`config.mk`:
```
export PLATFORM = ihp-sg13g2
export DESIGN_NAME = addsub_seq
export DESIGN_NICKNAME = d
export VERILOG_FILES = /design/src/rtl/addsub_seq_pkg.sv /design/src/rtl/addsub_slice4.sv /design/src/rtl/addsub_seq.sv
export SDC_FILE = /design/constraint.sdc
export NUM_CORES = 1
export LEC_CHECK = 0
export BUFFER_PORTS_ARGS = -buffer_cell sg13g2_buf_2
export CORE_MARGIN = 25
export CORE_UTILIZATION = 55
export CTS_BUF_LIST = sg13g2_buf_2
export CTS_CLUSTER_SIZE = 5
export DETAILED_ROUTE_END_ITERATION = 16
export MAX_ROUTING_LAYER = Metal4
export PLACE_DENSITY = 0.78
export SLEW_MARGIN = 25
export SYNTH_ARGS = -nofsm -noshare
export SYNTH_HDL_FRONTEND = slang
export SYNTH_SLANG_ARGS = --single-unit
```
`constraint.sdc`:
```
create_clock -name clk -period 2.6 [get_ports clk]
set_clock_uncertainty 0.2 [all_clocks]
set_input_delay 0.26 -clock clk [delete_from_list [all_inputs] [get_ports clk]]
set_output_delay 0.26 -clock clk [all_outputs]
set_load 0.005 [all_outputs]
```
`src/rtl/addsub_seq_pkg.sv`:
```
// Shared definitions for the nibble-serial add/subtract unit.
package addsub_seq_pkg;

  localparam int unsigned NIBBLE_W = 4;

  typedef enum logic [1:0] {
    IDLE = 2'd0,
    RUN  = 2'd1,
    DONE = 2'd2
  } state_t;

endpackage

```
`src/rtl/addsub_slice4.sv`:
```
// 4-bit add/subtract slice with carry-in, carry-out and carry into the MSB.
module addsub_slice4
  import addsub_seq_pkg::*;
(
  input  logic [NIBBLE_W-1:0] a,
  input  logic [NIBBLE_W-1:0] b,
  input  logic                sub,
  input  logic                ci,
  output logic [NIBBLE_W-1:0] s,
  output logic                co,
  output logic                c_msb
);

  localparam int unsigned M = NIBBLE_W - 1;

  logic [NIBBLE_W-1:0] bx;
  logic [NIBBLE_W-1:0] low;

  assign bx = b ^ {NIBBLE_W{sub}};

  // Split at the MSB so the carry into it is visible for overflow detection.
  assign low        = {1'b0, a[M-1:0]} + {1'b0, bx[M-1:0]} + {{M{1'b0}}, ci};
  assign c_msb      = low[M];
  assign s[M-1:0]   = low[M-1:0];
  assign {co, s[M]} = {1'b0, a[M]} + {1'b0, bx[M]} + {1'b0, c_msb};

endmodule

```
`src/rtl/addsub_seq.sv`:
```
// Nibble-serial add/subtract with valid/ready handshake; one 4-bit slice reused per cycle.
// Optional overflow output enabled by defining ADDSUB_SEQ_OVF_EN.
module addsub_seq
  import addsub_seq_pkg::*;
#(
  parameter int unsigned NIBBLES = 4
) (
  input  logic                         clk,
  input  logic                         rst_n,
  input  logic                         in_valid,
  output logic                         in_ready,
  input  logic [NIBBLE_W*NIBBLES-1:0]  A,
  input  logic [NIBBLE_W*NIBBLES-1:0]  B,
  input  logic                         subtract,
  output logic                         out_valid,
  input  logic                         out_ready,
  output logic [NIBBLE_W*NIBBLES-1:0]  sum,
  output logic                         cout,
  output logic                         zero,
  output logic                         busy
`ifdef ADDSUB_SEQ_OVF_EN
  ,
  output logic                         ovf
`endif
);

  localparam int unsigned W     = NIBBLE_W * NIBBLES;
  localparam int unsigned IDX_W = $clog2(NIBBLES + 1);

  state_t             state, state_nxt;
  logic [IDX_W-1:0]   idx, idx_nxt;
  logic               carry, carry_nxt;
  logic [W-1:0]       a_q, a_nxt;
  logic [W-1:0]       b_q, b_nxt;
  logic               sub_q, sub_nxt;
  logic [W-1:0]       sum_nxt;
  logic               cout_nxt, zero_nxt;
  logic               in_ready_nxt, out_valid_nxt, busy_nxt;
  logic               last;

  logic [NIBBLE_W-1:0] a_nib, b_nib, s_s;
  logic                s_co, s_cmsb;

`ifdef ADDSUB_SEQ_OVF_EN
  logic ovf_nxt;
`else
  logic cmsb_unused;
  assign cmsb_unused = s_cmsb;
`endif

  assign last = (idx == IDX_W'(NIBBLES - 1));

  // Select the operand nibbles addressed by idx.
  always_comb begin
    a_nib = '0;
    b_nib = '0;
    for (int i = 0; i < int'(NIBBLES); i++) begin
      if (idx == IDX_W'(i)) begin
        a_nib = a_q[i*NIBBLE_W +: NIBBLE_W];
        b_nib = b_q[i*NIBBLE_W +: NIBBLE_W];
      end
    end
  end

  addsub_slice4 u_slice (
    .a     (a_nib),
    .b     (b_nib),
    .sub   (sub_q),
    .ci    (carry),
    .s     (s_s),
    .co    (s_co),
    .c_msb (s_cmsb)
  );

  // Next-state and next-output logic.
  always_comb begin
    state_nxt = state;
    idx_nxt   = idx;
    carry_nxt = carry;
    a_nxt     = a_q;
    b_nxt     = b_q;
    sub_nxt   = sub_q;
    sum_nxt   = sum;
    cout_nxt  = cout;
    zero_nxt  = zero;
`ifdef ADDSUB_SEQ_OVF_EN
    ovf_nxt   = ovf;
`endif
    case (state)
      IDLE: begin
        if (in_valid) begin
          a_nxt     = A;
          b_nxt     = B;
          sub_nxt   = subtract;
          idx_nxt   = '0;
          carry_nxt = subtract;
          cout_nxt  = 1'b0;
          zero_nxt  = 1'b0;
`ifdef ADDSUB_SEQ_OVF_EN
          ovf_nxt   = 1'b0;
`endif
          state_nxt = RUN;
        end
      end
      RUN: begin
        for (int i = 0; i < int'(NIBBLES); i++) begin
          if (idx == IDX_W'(i)) sum_nxt[i*NIBBLE_W +: NIBBLE_W] = s_s;
        end
        carry_nxt = s_co;
        idx_nxt   = idx + IDX_W'(1);
        if (last) begin
          cout_nxt  = s_co;
          zero_nxt  = (sum_nxt == '0);
`ifdef ADDSUB_SEQ_OVF_EN
          ovf_nxt   = s_cmsb ^ s_co;
`endif
          state_nxt = DONE;
        end
      end
      DONE: begin
        if (out_ready) state_nxt = IDLE;
      end
      default: state_nxt = IDLE;
    endcase
    in_ready_nxt  = (state_nxt == IDLE);
    out_valid_nxt = (state_nxt == DONE);
    busy_nxt      = (state_nxt != IDLE);
  end

  always_ff @(posedge clk or negedge rst_n) begin
    if (!rst_n) begin
      state     <= IDLE;
      idx       <= '0;
      carry     <= 1'b0;
      a_q       <= '0;
      b_q       <= '0;
      sub_q     <= 1'b0;
      sum       <= '0;
      cout      <= 1'b0;
      zero      <= 1'b0;
      in_ready  <= 1'b1;
      out_valid <= 1'b0;
      busy      <= 1'b0;
`ifdef ADDSUB_SEQ_OVF_EN
      ovf       <= 1'b0;
`endif
    end else begin
      state     <= state_nxt;
      idx       <= idx_nxt;
      carry     <= carry_nxt;
      a_q       <= a_nxt;
      b_q       <= b_nxt;
      sub_q     <= sub_nxt;
      sum       <= sum_nxt;
      cout      <= cout_nxt;
      zero      <= zero_nxt;
      in_ready  <= in_ready_nxt;
      out_valid <= out_valid_nxt;
      busy      <= busy_nxt;
`ifdef ADDSUB_SEQ_OVF_EN
      ovf       <= ovf_nxt;
`endif
    end
  end

endmodule
```
# --- Word level (Yosys, flattened, before mapping) ---
# Cells that the tools add are included.
word_totals:
  register_bits: 60
  input_bits: 37
  out_inout_bits: 21
classes:
  addsub: 5
  n_eq_ne: 8
  mux: 29
  bitwise_logic: 1
  reduce_logical: 9
op_table:
  columns: ["cell", "n"]
  rows:
  - ["4-bit two-way mux", 16]
  - ["16-bit logical NOT", 1]
  - ["3-bit by 2-bit equality test with 1-bit output, second input constant", 2]
  - ["2-bit two-way mux", 3]
  - ["1-bit case mux with 2 select lines", 3]
  - ["2-bit case mux with 3 select lines", 1]
  - ["3-bit case mux with 2 select lines", 1]
  - ["3-bit by 3-bit adder with 4-bit output", 1]
  - ["4-bit by 1-bit adder with 4-bit output", 1]
  - ["2-bit equality test, second input constant", 2]
  - ["2-bit logical NOT", 2]
  - ["1-bit two-way mux", 4]
  - ["2-bit inequality test, second input constant", 2]
  - ["2-bit AND reduction", 2]
  - ["2-bit nonzero test", 2]
  - ["4-bit XOR", 1]
  - ["3-bit by 1-bit adder with 3-bit output, second input constant", 1]
  - ["3-bit by 1-bit equality test with 1-bit output, second input constant", 1]
  - ["3-bit logical NOT", 1]
  - ["3-bit two-way mux", 1]
  - ["3-bit AND reduction", 1]
  - ["1-bit by 1-bit adder with 2-bit output", 1]
  - ["2-bit by 1-bit adder with 2-bit output", 1]
  - ["2-bit by 1-bit equality test with 1-bit output, second input constant", 1]

# --- Depth between registers and ports, before layout ---
# Gate-level depths: netlist (run 1).
logic_depth:
  ltp_word: 14
  ltp_mapped: 10
  ltp_nobuf: 8

# --- Cells and area by module ---
# A second synthesis (run 1) with hierarchy kept.
hier_totals:
  hier_cells: 253
  hier_area_um2: 5568.2
by_module_without_submodules:
  columns: ["module", "n_inst", "cells_per_inst", "area_each_um2", "seq_area_each_um2"]
  rows:
  - ["addsub_seq", 1, 198, 4958.6, 2890.3]
  - ["addsub_slice4", 1, 55, 609.6, 0.0]

# --- Worst setup path after synthesis (run 1) ---
# OpenSTA, ideal clock, no wires.
synth_timing:
  path_kind: "reg-to-reg"
  startpoint: "register idx[0]"
  endpoint: "register zero"
  arrival_ns: 1.425
  path_slack_ns: 0.846
  path_stages_with_launch: 10
  path_buffers: 1
  synth_period_minus_slack_ns: 1.754
  cell_sequence: "dfrbpq_1 -> buf_16 -> mux4_1 -> nor2b_2 -> xnor2_1 -> a22oi_1 -> a221oi_1 -> xnor2_1 -> nand4_1 -> o21ai_1"
synth_via:
  elab_chain_len: 14
  elab_cells_between_ends: 30
  cone_classes: "add/sub: 4; eq/ne: 4; mux: 18; bitwise: 1; reduce/logical: 3"
synth_rtl:
  columns: ["element", "line", "source"]
  rows:
  - ["start: declaration", "addsub_seq.sv:31", "logic [IDX_W-1:0] idx, idx_nxt;"]
  - ["start signal: assignment", "addsub_seq.sv:149", "idx <= idx_nxt;"]
  - ["3-bit logical NOT", "addsub_seq.sv:58, addsub_seq.sv:107", null]
  - ["4-bit two-way mux (4 in series)", "addsub_seq.sv:58", "if (idx == IDX_W'(i)) begin"]
  - ["4-bit XOR", "addsub_slice4.sv:19", "assign bx = b ^ {NIBBLE_W{sub}};"]
  - ["3-bit by 3-bit adder with 4-bit output", "addsub_slice4.sv:22", "assign low = {1'b0, a[M-1:0]} + {1'b0, bx[M-1:0]} + {{M{1'b0}}, ci};"]
  - ["4-bit by 1-bit adder with 4-bit output", "addsub_slice4.sv:22", null]
  - ["2-bit by 1-bit adder with 2-bit output", "addsub_slice4.sv:25", "assign {co, s[M]} = {1'b0, a[M]} + {1'b0, bx[M]} + {1'b0, c_msb};"]
  - ["4-bit two-way mux", "addsub_seq.sv:107", "if (idx == IDX_W'(i)) sum_nxt[i*NIBBLE_W +: NIBBLE_W] = s_s;"]
  - ["4-bit two-way mux", "addsub_seq.sv:89", "case (state)"]
  - ["16-bit logical NOT", "addsub_seq.sv:113", "zero_nxt = (sum_nxt == '0);"]
  - ["1-bit two-way mux", "addsub_seq.sv:111", "if (last) begin"]
  - ["1-bit case mux with 2 select lines", "addsub_seq.sv:89", null]
  - ["end signal: assignment", "addsub_seq.sv:156", "zero <= zero_nxt;"]
  - ["end: declaration", "addsub_seq.sv:19", "output logic zero,"]
# Several ways; a longest one is shown, not always the timed one. The select of a mux whose other input is x is not followed.
# A chain may end at the register's enable or synchronous reset.

# --- Worst setup path after layout (run 1) ---
# Same ends and word-level chain as after synthesis.

==> results.cfg, run 1 <==
[finish]
num_antenna_cells = 0
layout.cell_area.non_filler_um2 = 6430
finalNetCount = 399
post_route_cells_drive_above_1_share = 0.208
synth_to_final_area_change_pct = 24.5

[sta]
fin_tns_setup_ns = 0
fanout_violations = 1
fin_crit_sh = 0.828
timing.final.setup_violations = 0
max_slew_margin = 0.751
layout_min_cycle_time_ns = 2.15
timing.final.hold_violations = 0
tightestPinTransition_ns = 0.623
maxClockFrequency_mhz = 465
rsz_0062_raised_after_global_routing = no
maxSlewViolCount = 0

[route]
totalWireLength_mm = 9.54
drt_pass1_iterations = 4
drt-vias-per-instance = 5.87
drt-initial-drc-count = 83
route.detailed.wl_per_inst_um = 26.1
final_antenna_net_count = 0
post_route_drc_violation_count = 0
detailroute.via_count = 2141

[critical_path]
critical_path.n_buffers_inverters = 1
crit_arrival_ns = 2.14
timing.critical_path.slowest_stage_cell = sg13g2_dfrbpq_1
crit_path_cell_trace = buf_1, mux2_1, mux2_1, nand3b_1, nand3_1, a221oi_1, xnor2_1, nand4_1, o21ai_1
depth_of_the_most_critical_reg_to_reg_path = 9
reg2reg_setup_slack_ns = 0.45
r2r_end = zero
worst-endpoint-required_ns = 2.59
worstSetupStartpointType = register
rr_startpoint = idx[0]
startpoint = idx[0]
worstSetupEndpoint = zero
critical_path_depth = 9
cp-end-kind = register
worst_path_most_repeated_cell = sg13g2_mux2_1
crit_fanout = 7
cp_slowest_stage_delay_ns = 0.31
worst_path_dominant_cell_family = multiplexers
timing.setup.critical_path_class = reg -> reg

[flow_run]
timing.max_cap.violations = 0

[clock_tree]
clock_sink_count = 59
cts_root_buffer = sg13g2_buf_2
cts.clk_slew.worst_paths_ns = 0.05
clk-insertion-delay-late_ns = 0.31
cts_made_buffers = 17
ctsHtreeMaxLevel = 4
clk_path_buf_depth = 2
clock_tree_from_tritoncts = done

[yosys]
synth_xor_xnor_area_share = 0.0338
syn-instance-count = 242
post_synth_mux_area_share = 0.188
yosys_register_bits = 59
ys_seq_area_frac = 0.560
yosys.area.top_type = sg13g2_dfrbpq_1
synth_top_area_share = 0.560
netlist-cell-type-count = 28
synth_comb_area_leader = multiplexers
synthesis.nets = 279
post_synth_and_or_nand_nor_area_fraction = 0.113
synth_flop_cell = sg13g2_dfrbpq_1
post_synth_instance_area_um2 = 5160
synth_top_area_cells = sg13g2_dfrbpq_1, sg13g2_mux2_1, sg13g2_mux4_1
yosys_warnings = 1
synth_compound_area_frac = 0.0650
syn_avg_cell_area_um2 = 21.3

[run_status]
failing_checks = fanout limit
outcome = complete, but fails checks

[global_routing]
grt_pass1_wl_mm = 15.4
grt_antenna_before_repair = 0
globalRouteTotalUtil = 0.0907
grt.overflow.total = 0
pin_count_of_the_biggest_net_entering_global_routing = 17
grt_pass1_vias = 2345

[placement]
placed_instance_area_um2 = 5670
port_buffers = 57
place.gp.congestion = 0.628
dp.final_hpwl_mm = 7.06

[floorplan]
io-pin-count = 58
core-area_um2 = 9070
floorplan.die.height_um = 147
dieWidth_um = 147
initial_utilization = 0.569
design.die.area_um2 = 21600
well_tap_count = 0
row_count = 25

[worst_hold_path]
timing.hold.worst.class = in -> reg
[worst register-to-register path: stages, from the launching register on]
cell and delay, ns:
sg13g2_dfrbpq_1 0.31, sg13g2_buf_1 0.24, sg13g2_mux2_1 0.22, sg13g2_mux2_1 0.15, sg13g2_nand3b_1 0.07, sg13g2_nand3_1 0.10
sg13g2_a221oi_1 0.26, sg13g2_xnor2_1 0.26, sg13g2_nand4_1 0.16, sg13g2_o21ai_1 0.06
[routing by layer]
metal   wire length, um  global-route usage  up-vias
Metal1                -                   -     1142
Metal4              148                   0        0
Metal2             5100               0.164      968
Metal3             4290               0.104       31
Metal5                0                   -        -
[cells in the mapped netlist (all sizes together) (5+ instances only)]
cell type	number
mux4	6
dfrbpq	59
a22oi	7
o21ai	14
xnor2	12
mux2	41
nor2	22
inv	10
a21oi	13
nand2	14
buf	11
nor4	5
nor2b	5
nand2b	6
[what timing repair did]
action	CTS	global route
hold endpoints to repair	37	0
setup buffers	0	0
setup endpoints to repair	0	0
resized for setup	0	0
hold buffers	35	0
[state kept, by name, indices dropped and copies added, names as in the netlist, 3 cells and up]
name	flops
a_q	16
sum	16
idx	3
b_q	16
[kinds of logic (layout without fill, tap and decap cells)]
group | Yosys count | in the layout
xor+xnor | 12 | 12
simple gates | 68 | 68
buf+inv | 21 | 144
mux | 47 | 47
flops | 59 | 59
compound gates | 35 | 35
[how the worst min path moves through the flow]
stage | cells after the start | slack, ns | startpoint | to
4_1_cts | 3 | 0.05 | in_valid | state[0]
3_5_place_dp | 2 | 0.09 | cout | cout
5_1_grt | 3 | 0.03 | in_valid | state[0]
6_report | 3 | 0.07 | in_valid | state[0]
2_1_floorplan | 2 | 0.08 | cout | cout
3_3_place_gp | 2 | 0.09 | cout | cout
[stage by stage]
stage	worst slack (ns)	instances	util	hold slack [ns]
after floorplan	0.846	242	-	0.0798
after global placement	0.550	308	0.625	0.0852
after detailed placement	0.482	308	0.625	0.0878
after CTS	0.468	365	0.708	0.0515
after global routing	0.255	365	0.708	0.0343
final	0.448	365	0.708	0.0728
[final cells by class]
class / count / area (um^2)
timing repair buffer: 112 / 1240
sequential: 59 / 2890
multi-input combinational: 162 / 2060
clock inverter: 5 / 27.2
clock buffer: 17 / 154
inverter: 10 / 54.4
fill: 399 / 2650
[cell usage in the layout, fill, tap and decap left out, drive strengths merged]
master,n
nor3,4
nor4,5
and2,1
inv,15
o21ai,14
nor2,22
nand3,3
nand2,14
dfrbpq,59
mux2,41
nor2b,5
nand2b,6
dlygate4sd3,35
or4,1
buf,94
nand4,1
mux4,6
a22oi,7
and3,1
nand3b,2
a21oi,13
or2,3
a221oi,1
xnor2,12
Power of run 1 is left out: the tool's default activity adds up to more than one toggle a clock period on the data nets, which glitch-free logic cannot reach.
==> run 2: changes to the inputs <==
==> constraint.sdc (replaced) <==
create_clock -name clk -period 2.1 [get_ports clk]
set_clock_uncertainty 0.2 [all_clocks]
set_input_delay 0.21 -clock clk [delete_from_list [all_inputs] [get_ports clk]]
set_output_delay 0.21 -clock clk [all_outputs]
set_load 0.005 [all_outputs]
==> results.cfg, run 2 (synthesis results as in run 1) <==
[sta]
fin_tns_setup_ns = 0
max_slew_margin = 0.758
fanout_violations = 1
maxClockFrequency_mhz = 523
tightestPinTransition_ns = 0.606
rsz_0062_raised_after_global_routing = no
fin_crit_sh = 0.910
timing.final.setup_violations = 0
maxSlewViolCount = 0
layout_min_cycle_time_ns = 1.91
timing.final.hold_violations = 0

[critical_path]
crit_arrival_ns = 1.90
cp-end-kind = register
timing.setup.critical_path_class = reg -> reg
crit_fanout = 7
worst-endpoint-required_ns = 2.09
worstSetupStartpointType = register

[floorplan]
io-pin-count = 58
initial_utilization = 0.569
row_count = 25
floorplan.die.height_um = 147
well_tap_count = 0
dieWidth_um = 147
design.die.area_um2 = 21600
core-area_um2 = 9070

[finish]
multi_input_comb_area_um2 = 2060
finalNetCount = 411
top_registers = a_q: 16 flops, b_q: 16 flops, sum: 16 flops
regArea_um2 = 2890
synth_to_final_area_change_pct = 26.6
n_fill_cell = 388
layout.core_utilization = 0.720
layout.cell_area.non_filler_um2 = 6530
post_route_cells_drive_above_1_share = 0.207
num_antenna_cells = 0
most_frequent_standard_cell_in_the_layout_excluding_fill_and_tap_cells = sg13g2_buf_2
mostFrequentLayoutCells = sg13g2_buf_2, sg13g2_dfrbpq_1, sg13g2_mux2_1

[clock_tree]
cts.clk_slew.worst_paths_ns = 0.05
cts_root_buffer = sg13g2_buf_2
clock_sink_count = 59
clk-insertion-delay-late_ns = 0.32
ctsHtreeMaxLevel = 4
clock_tree_from_tritoncts = done
clk_path_buf_depth = 2
cts_made_buffers = 17

[placement]
place.gp.congestion = 0.635
placed_instance_area_um2 = 5750
dp.final_hpwl_mm = 7.33
port_buffers = 57

[global_routing]
grt.overflow.total = 0
globalRouteTotalUtil = 0.0902
grt_pass1_wl_mm = 15.4
grt_antenna_before_repair = 0
pin_count_of_the_biggest_net_entering_global_routing = 17
grt_pass1_vias = 2368

[route]
drt-vias-per-instance = 5.82
post_route_drc_violation_count = 0
drt_pass1_iterations = 4
final_antenna_net_count = 0
totalWireLength_mm = 9.72
detailroute.via_count = 2194
route.detailed.wl_per_inst_um = 25.8
drt-initial-drc-count = 108

[flow_run]
timing.max_cap.violations = 0

[run_status]
failing_checks = fanout limit
outcome = complete, but fails checks

[worst_hold_path]
timing.hold.worst.class = reg -> reg
run 2: changes by cell type in the layout (fill, tap and decap cells not counted), sizes merged:
cell         before  now
buf              94  105
dlygate4sd3      35   36
run 2: routing by layer:
layer	routed length (um)	vias to the layer above	global-route usage
Metal5	0	-	-
Metal2	5160	988	0.162
Metal3	4340	40	0.104
Metal4	220	0	0
Metal1	-	1166	-
run 2: stage by stage:
stage / std cells / setup WS (ns) / hold slack (ns)
finish: 377 / 0.189 / 0.108
global route: 377 / 0.0258 / 0.126
CTS: 375 / 0.127 / 0.00776
detailed placement: 318 / 0.123 / 0.0970
global placement: 318 / 0.196 / 0.0885
floorplan: 242 / 0.346 / 0.0798
run 2: path summary, 6_finish.rpt:
check / start / endpoint / slack, ns / cells after the start
min reg2reg: cout / cout / 0.11 / 2
min: cout / cout / 0.11 / 2
max: idx[1] / sum[11] / 0.19 / 8
max in group asynchronous: rst_n / sum[4] / 0.88 / 4
min in group asynchronous: rst_n / b_q[5] / 0.30 / 2
max reg2reg: idx[1] / sum[11] / 0.19 / 8
run 2: worst max-delay path, stage by stage, from the launching register on:
cell	delay, ns
sg13g2_dfrbpq_1	0.31
sg13g2_mux4_1	0.33
sg13g2_nand2b_1	0.08
sg13g2_or4_1	0.11
sg13g2_nand3_1	0.12
sg13g2_a221oi_1	0.26
sg13g2_xnor2_1	0.16
sg13g2_buf_1	0.14
sg13g2_a21oi_1	0.08
run 2: cell type report:
cell class	instances	area share
Clock inverter	5	0.00417
Inverter	10	0.00833
Multi-Input combinational cell	162	0.316
Timing Repair Buffer	124	0.205
Clock buffer	17	0.0236
Sequential cell	59	0.443
run 2: what timing repair did:
action,in CTS,in global routing
gates resized for setup,0,1
setup endpoints to repair,0,5
hold buffers,35,1
setup buffers,0,1
hold endpoints to repair,42,2
Power of run 2 is left out for the same reason.
==> run 3: changes to the inputs <==
--- a/config.mk
+++ b/config.mk
@@ -8,7 +8,7 @@
 export BUFFER_PORTS_ARGS = -buffer_cell sg13g2_buf_2
 export CORE_MARGIN = 25
 export CORE_UTILIZATION = 55
-export CTS_BUF_LIST = sg13g2_buf_2
+export CTS_BUF_LIST = sg13g2_buf_8
 export CTS_CLUSTER_SIZE = 5
 export DETAILED_ROUTE_END_ITERATION = 16
 export MAX_ROUTING_LAYER = Metal4
==> results.cfg, run 3 (synthesis results as in run 1) <==
[run_status]
outcome = complete, but fails checks
failing_checks = fanout limit

[route]
dr_wl_metal3_mm = 4.37
totalWireLength_mm = 9.82
wire_length_on_metal2_mm = 5.13
wire_length_on_metal4_um = 319
final_antenna_net_count = 0
drt_pass1_iterations = 4
post_route_drc_violation_count = 0
detailroute.via_count = 2186
drt-initial-drc-count = 104
route.detailed.wl_per_inst_um = 26.3
drt-vias-per-instance = 5.84

[clock_tree]
cts_root_buffer = sg13g2_buf_8
clk-insertion-delay-late_ns = 0.22
ctsHtreeMaxLevel = 4
cts_made_buffers = 17
clock_sink_count = 59
clock_tree_from_tritoncts = done
cts.clk_slew.worst_paths_ns = 0.03
clk_path_buf_depth = 2

[sta]
maxSlewViolCount = 0
fin_tns_setup_ns = 0
maxClockFrequency_mhz = 522
fanout_violations = 1
tightestPinTransition_ns = 0.605
timing.final.hold_violations = 0
fin_crit_sh = 0.913
fin_hold_ws_ns = 0.0105
layout_min_cycle_time_ns = 1.92
rsz_0062_raised_after_global_routing = no
timing.final.setup_violations = 0
max_slew_margin = 0.759

[worst_hold_path]
timing.hold.worst.class = in -> reg

[critical_path]
critical_path.n_buffers_inverters = 1
worstSetupStartpointType = register
worst_path_dominant_cell_family = compound AO/OA/AOI/OAI gates
cp-end-kind = register
timing.critical_path.slowest_stage_cell = sg13g2_mux4_1
cp_slowest_stage_delay_ns = 0.33
crit_fanout = 7
crit_path_cell_trace = mux4_1, nand2b_1, or4_1, nand3_1, a221oi_1, xnor2_1, buf_1, a21oi_1
worst-endpoint-required_ns = 1.99
crit_arrival_ns = 1.81
timing.setup.critical_path_class = reg -> reg

[floorplan]
design.die.area_um2 = 21600
well_tap_count = 0
initial_utilization = 0.569
floorplan.die.height_um = 147
core-area_um2 = 9070
row_count = 25
io-pin-count = 58
dieWidth_um = 147

[finish]
top_registers = a_q: 16 flops, b_q: 16 flops, sum: 16 flops
post_route_cells_drive_above_1_share = 0.209
finalNetCount = 408
n_fill_cell = 363
num_antenna_cells = 0
mostFrequentLayoutCells = sg13g2_dfrbpq_1, sg13g2_buf_2, sg13g2_mux2_1
synth_to_final_area_change_pct = 30.4

[global_routing]
grt_pass1_wl_mm = 15.6
grt.overflow.total = 0
pin_count_of_the_biggest_net_entering_global_routing = 17
globalRouteTotalUtil = 0.0920
grt_antenna_before_repair = 0
grt_pass1_vias = 2388

[placement]
dp.final_hpwl_mm = 7.33
port_buffers = 57
place.gp.congestion = 0.635

[flow_run]
timing.max_cap.violations = 0
## run 3: worst min-delay path: stages
cell and delay (ns):
sg13g2_buf_2 0.05, sg13g2_nor3_1 0.03, sg13g2_or2_1 0.10
## run 3: path summary, 6_finish.rpt
path	startpoint	endpoint	slack [ns]	depth (start not counted)
setup / recovery	idx[1]	sum[11]	0.18	8
max in group asynchronous	rst_n	sum[4]	1.15	3
min in group asynchronous	rst_n	b_q[5]	0.03	1
hold reg to reg	cout	cout	0.10	2
hold / removal	out_ready	out_valid	0.01	3
setup reg to reg	idx[1]	sum[11]	0.18	8
## run 3: routing by layer
metal,vias to the layer above,GRT usage,share of wire
Metal2,971,0.163,0.52
Metal3,48,0.106,0.44
Metal1,1167,-,-
Metal5,-,-,0
Metal4,0,0.00213,0.032
## run 3: repair_timing
action / CTS / global route
endpoints found under the setup margin: 0 / 5
hold buffers: 33 / 0
setup buffers: 0 / 1
resized for setup: 0 / 1
endpoints found under the hold margin: 33 / 0
## run 3: per-stage QoR
stage	instances	setup WS, ns	util	area (um^2)
after global routing	374	0.0227	0.742	6730
after global placement	318	0.196	0.634	5750
after floorplan	242	0.346	-	5160
after CTS	373	0.126	0.741	6720
after detailed placement	318	0.123	0.634	5750
final	374	0.183	0.742	6730
## run 3: final cells by class
cell class                 count  area, um^2  area share
clock inverter                 5        27.2     0.00404
sequential                    59        2890       0.430
clock buffer                  17         401      0.0596
multi-input combinational    162        2060       0.307
inverter                      10        54.4     0.00809
timing repair buffer         121        1290       0.192
Power of run 3 is left out for the same reason.
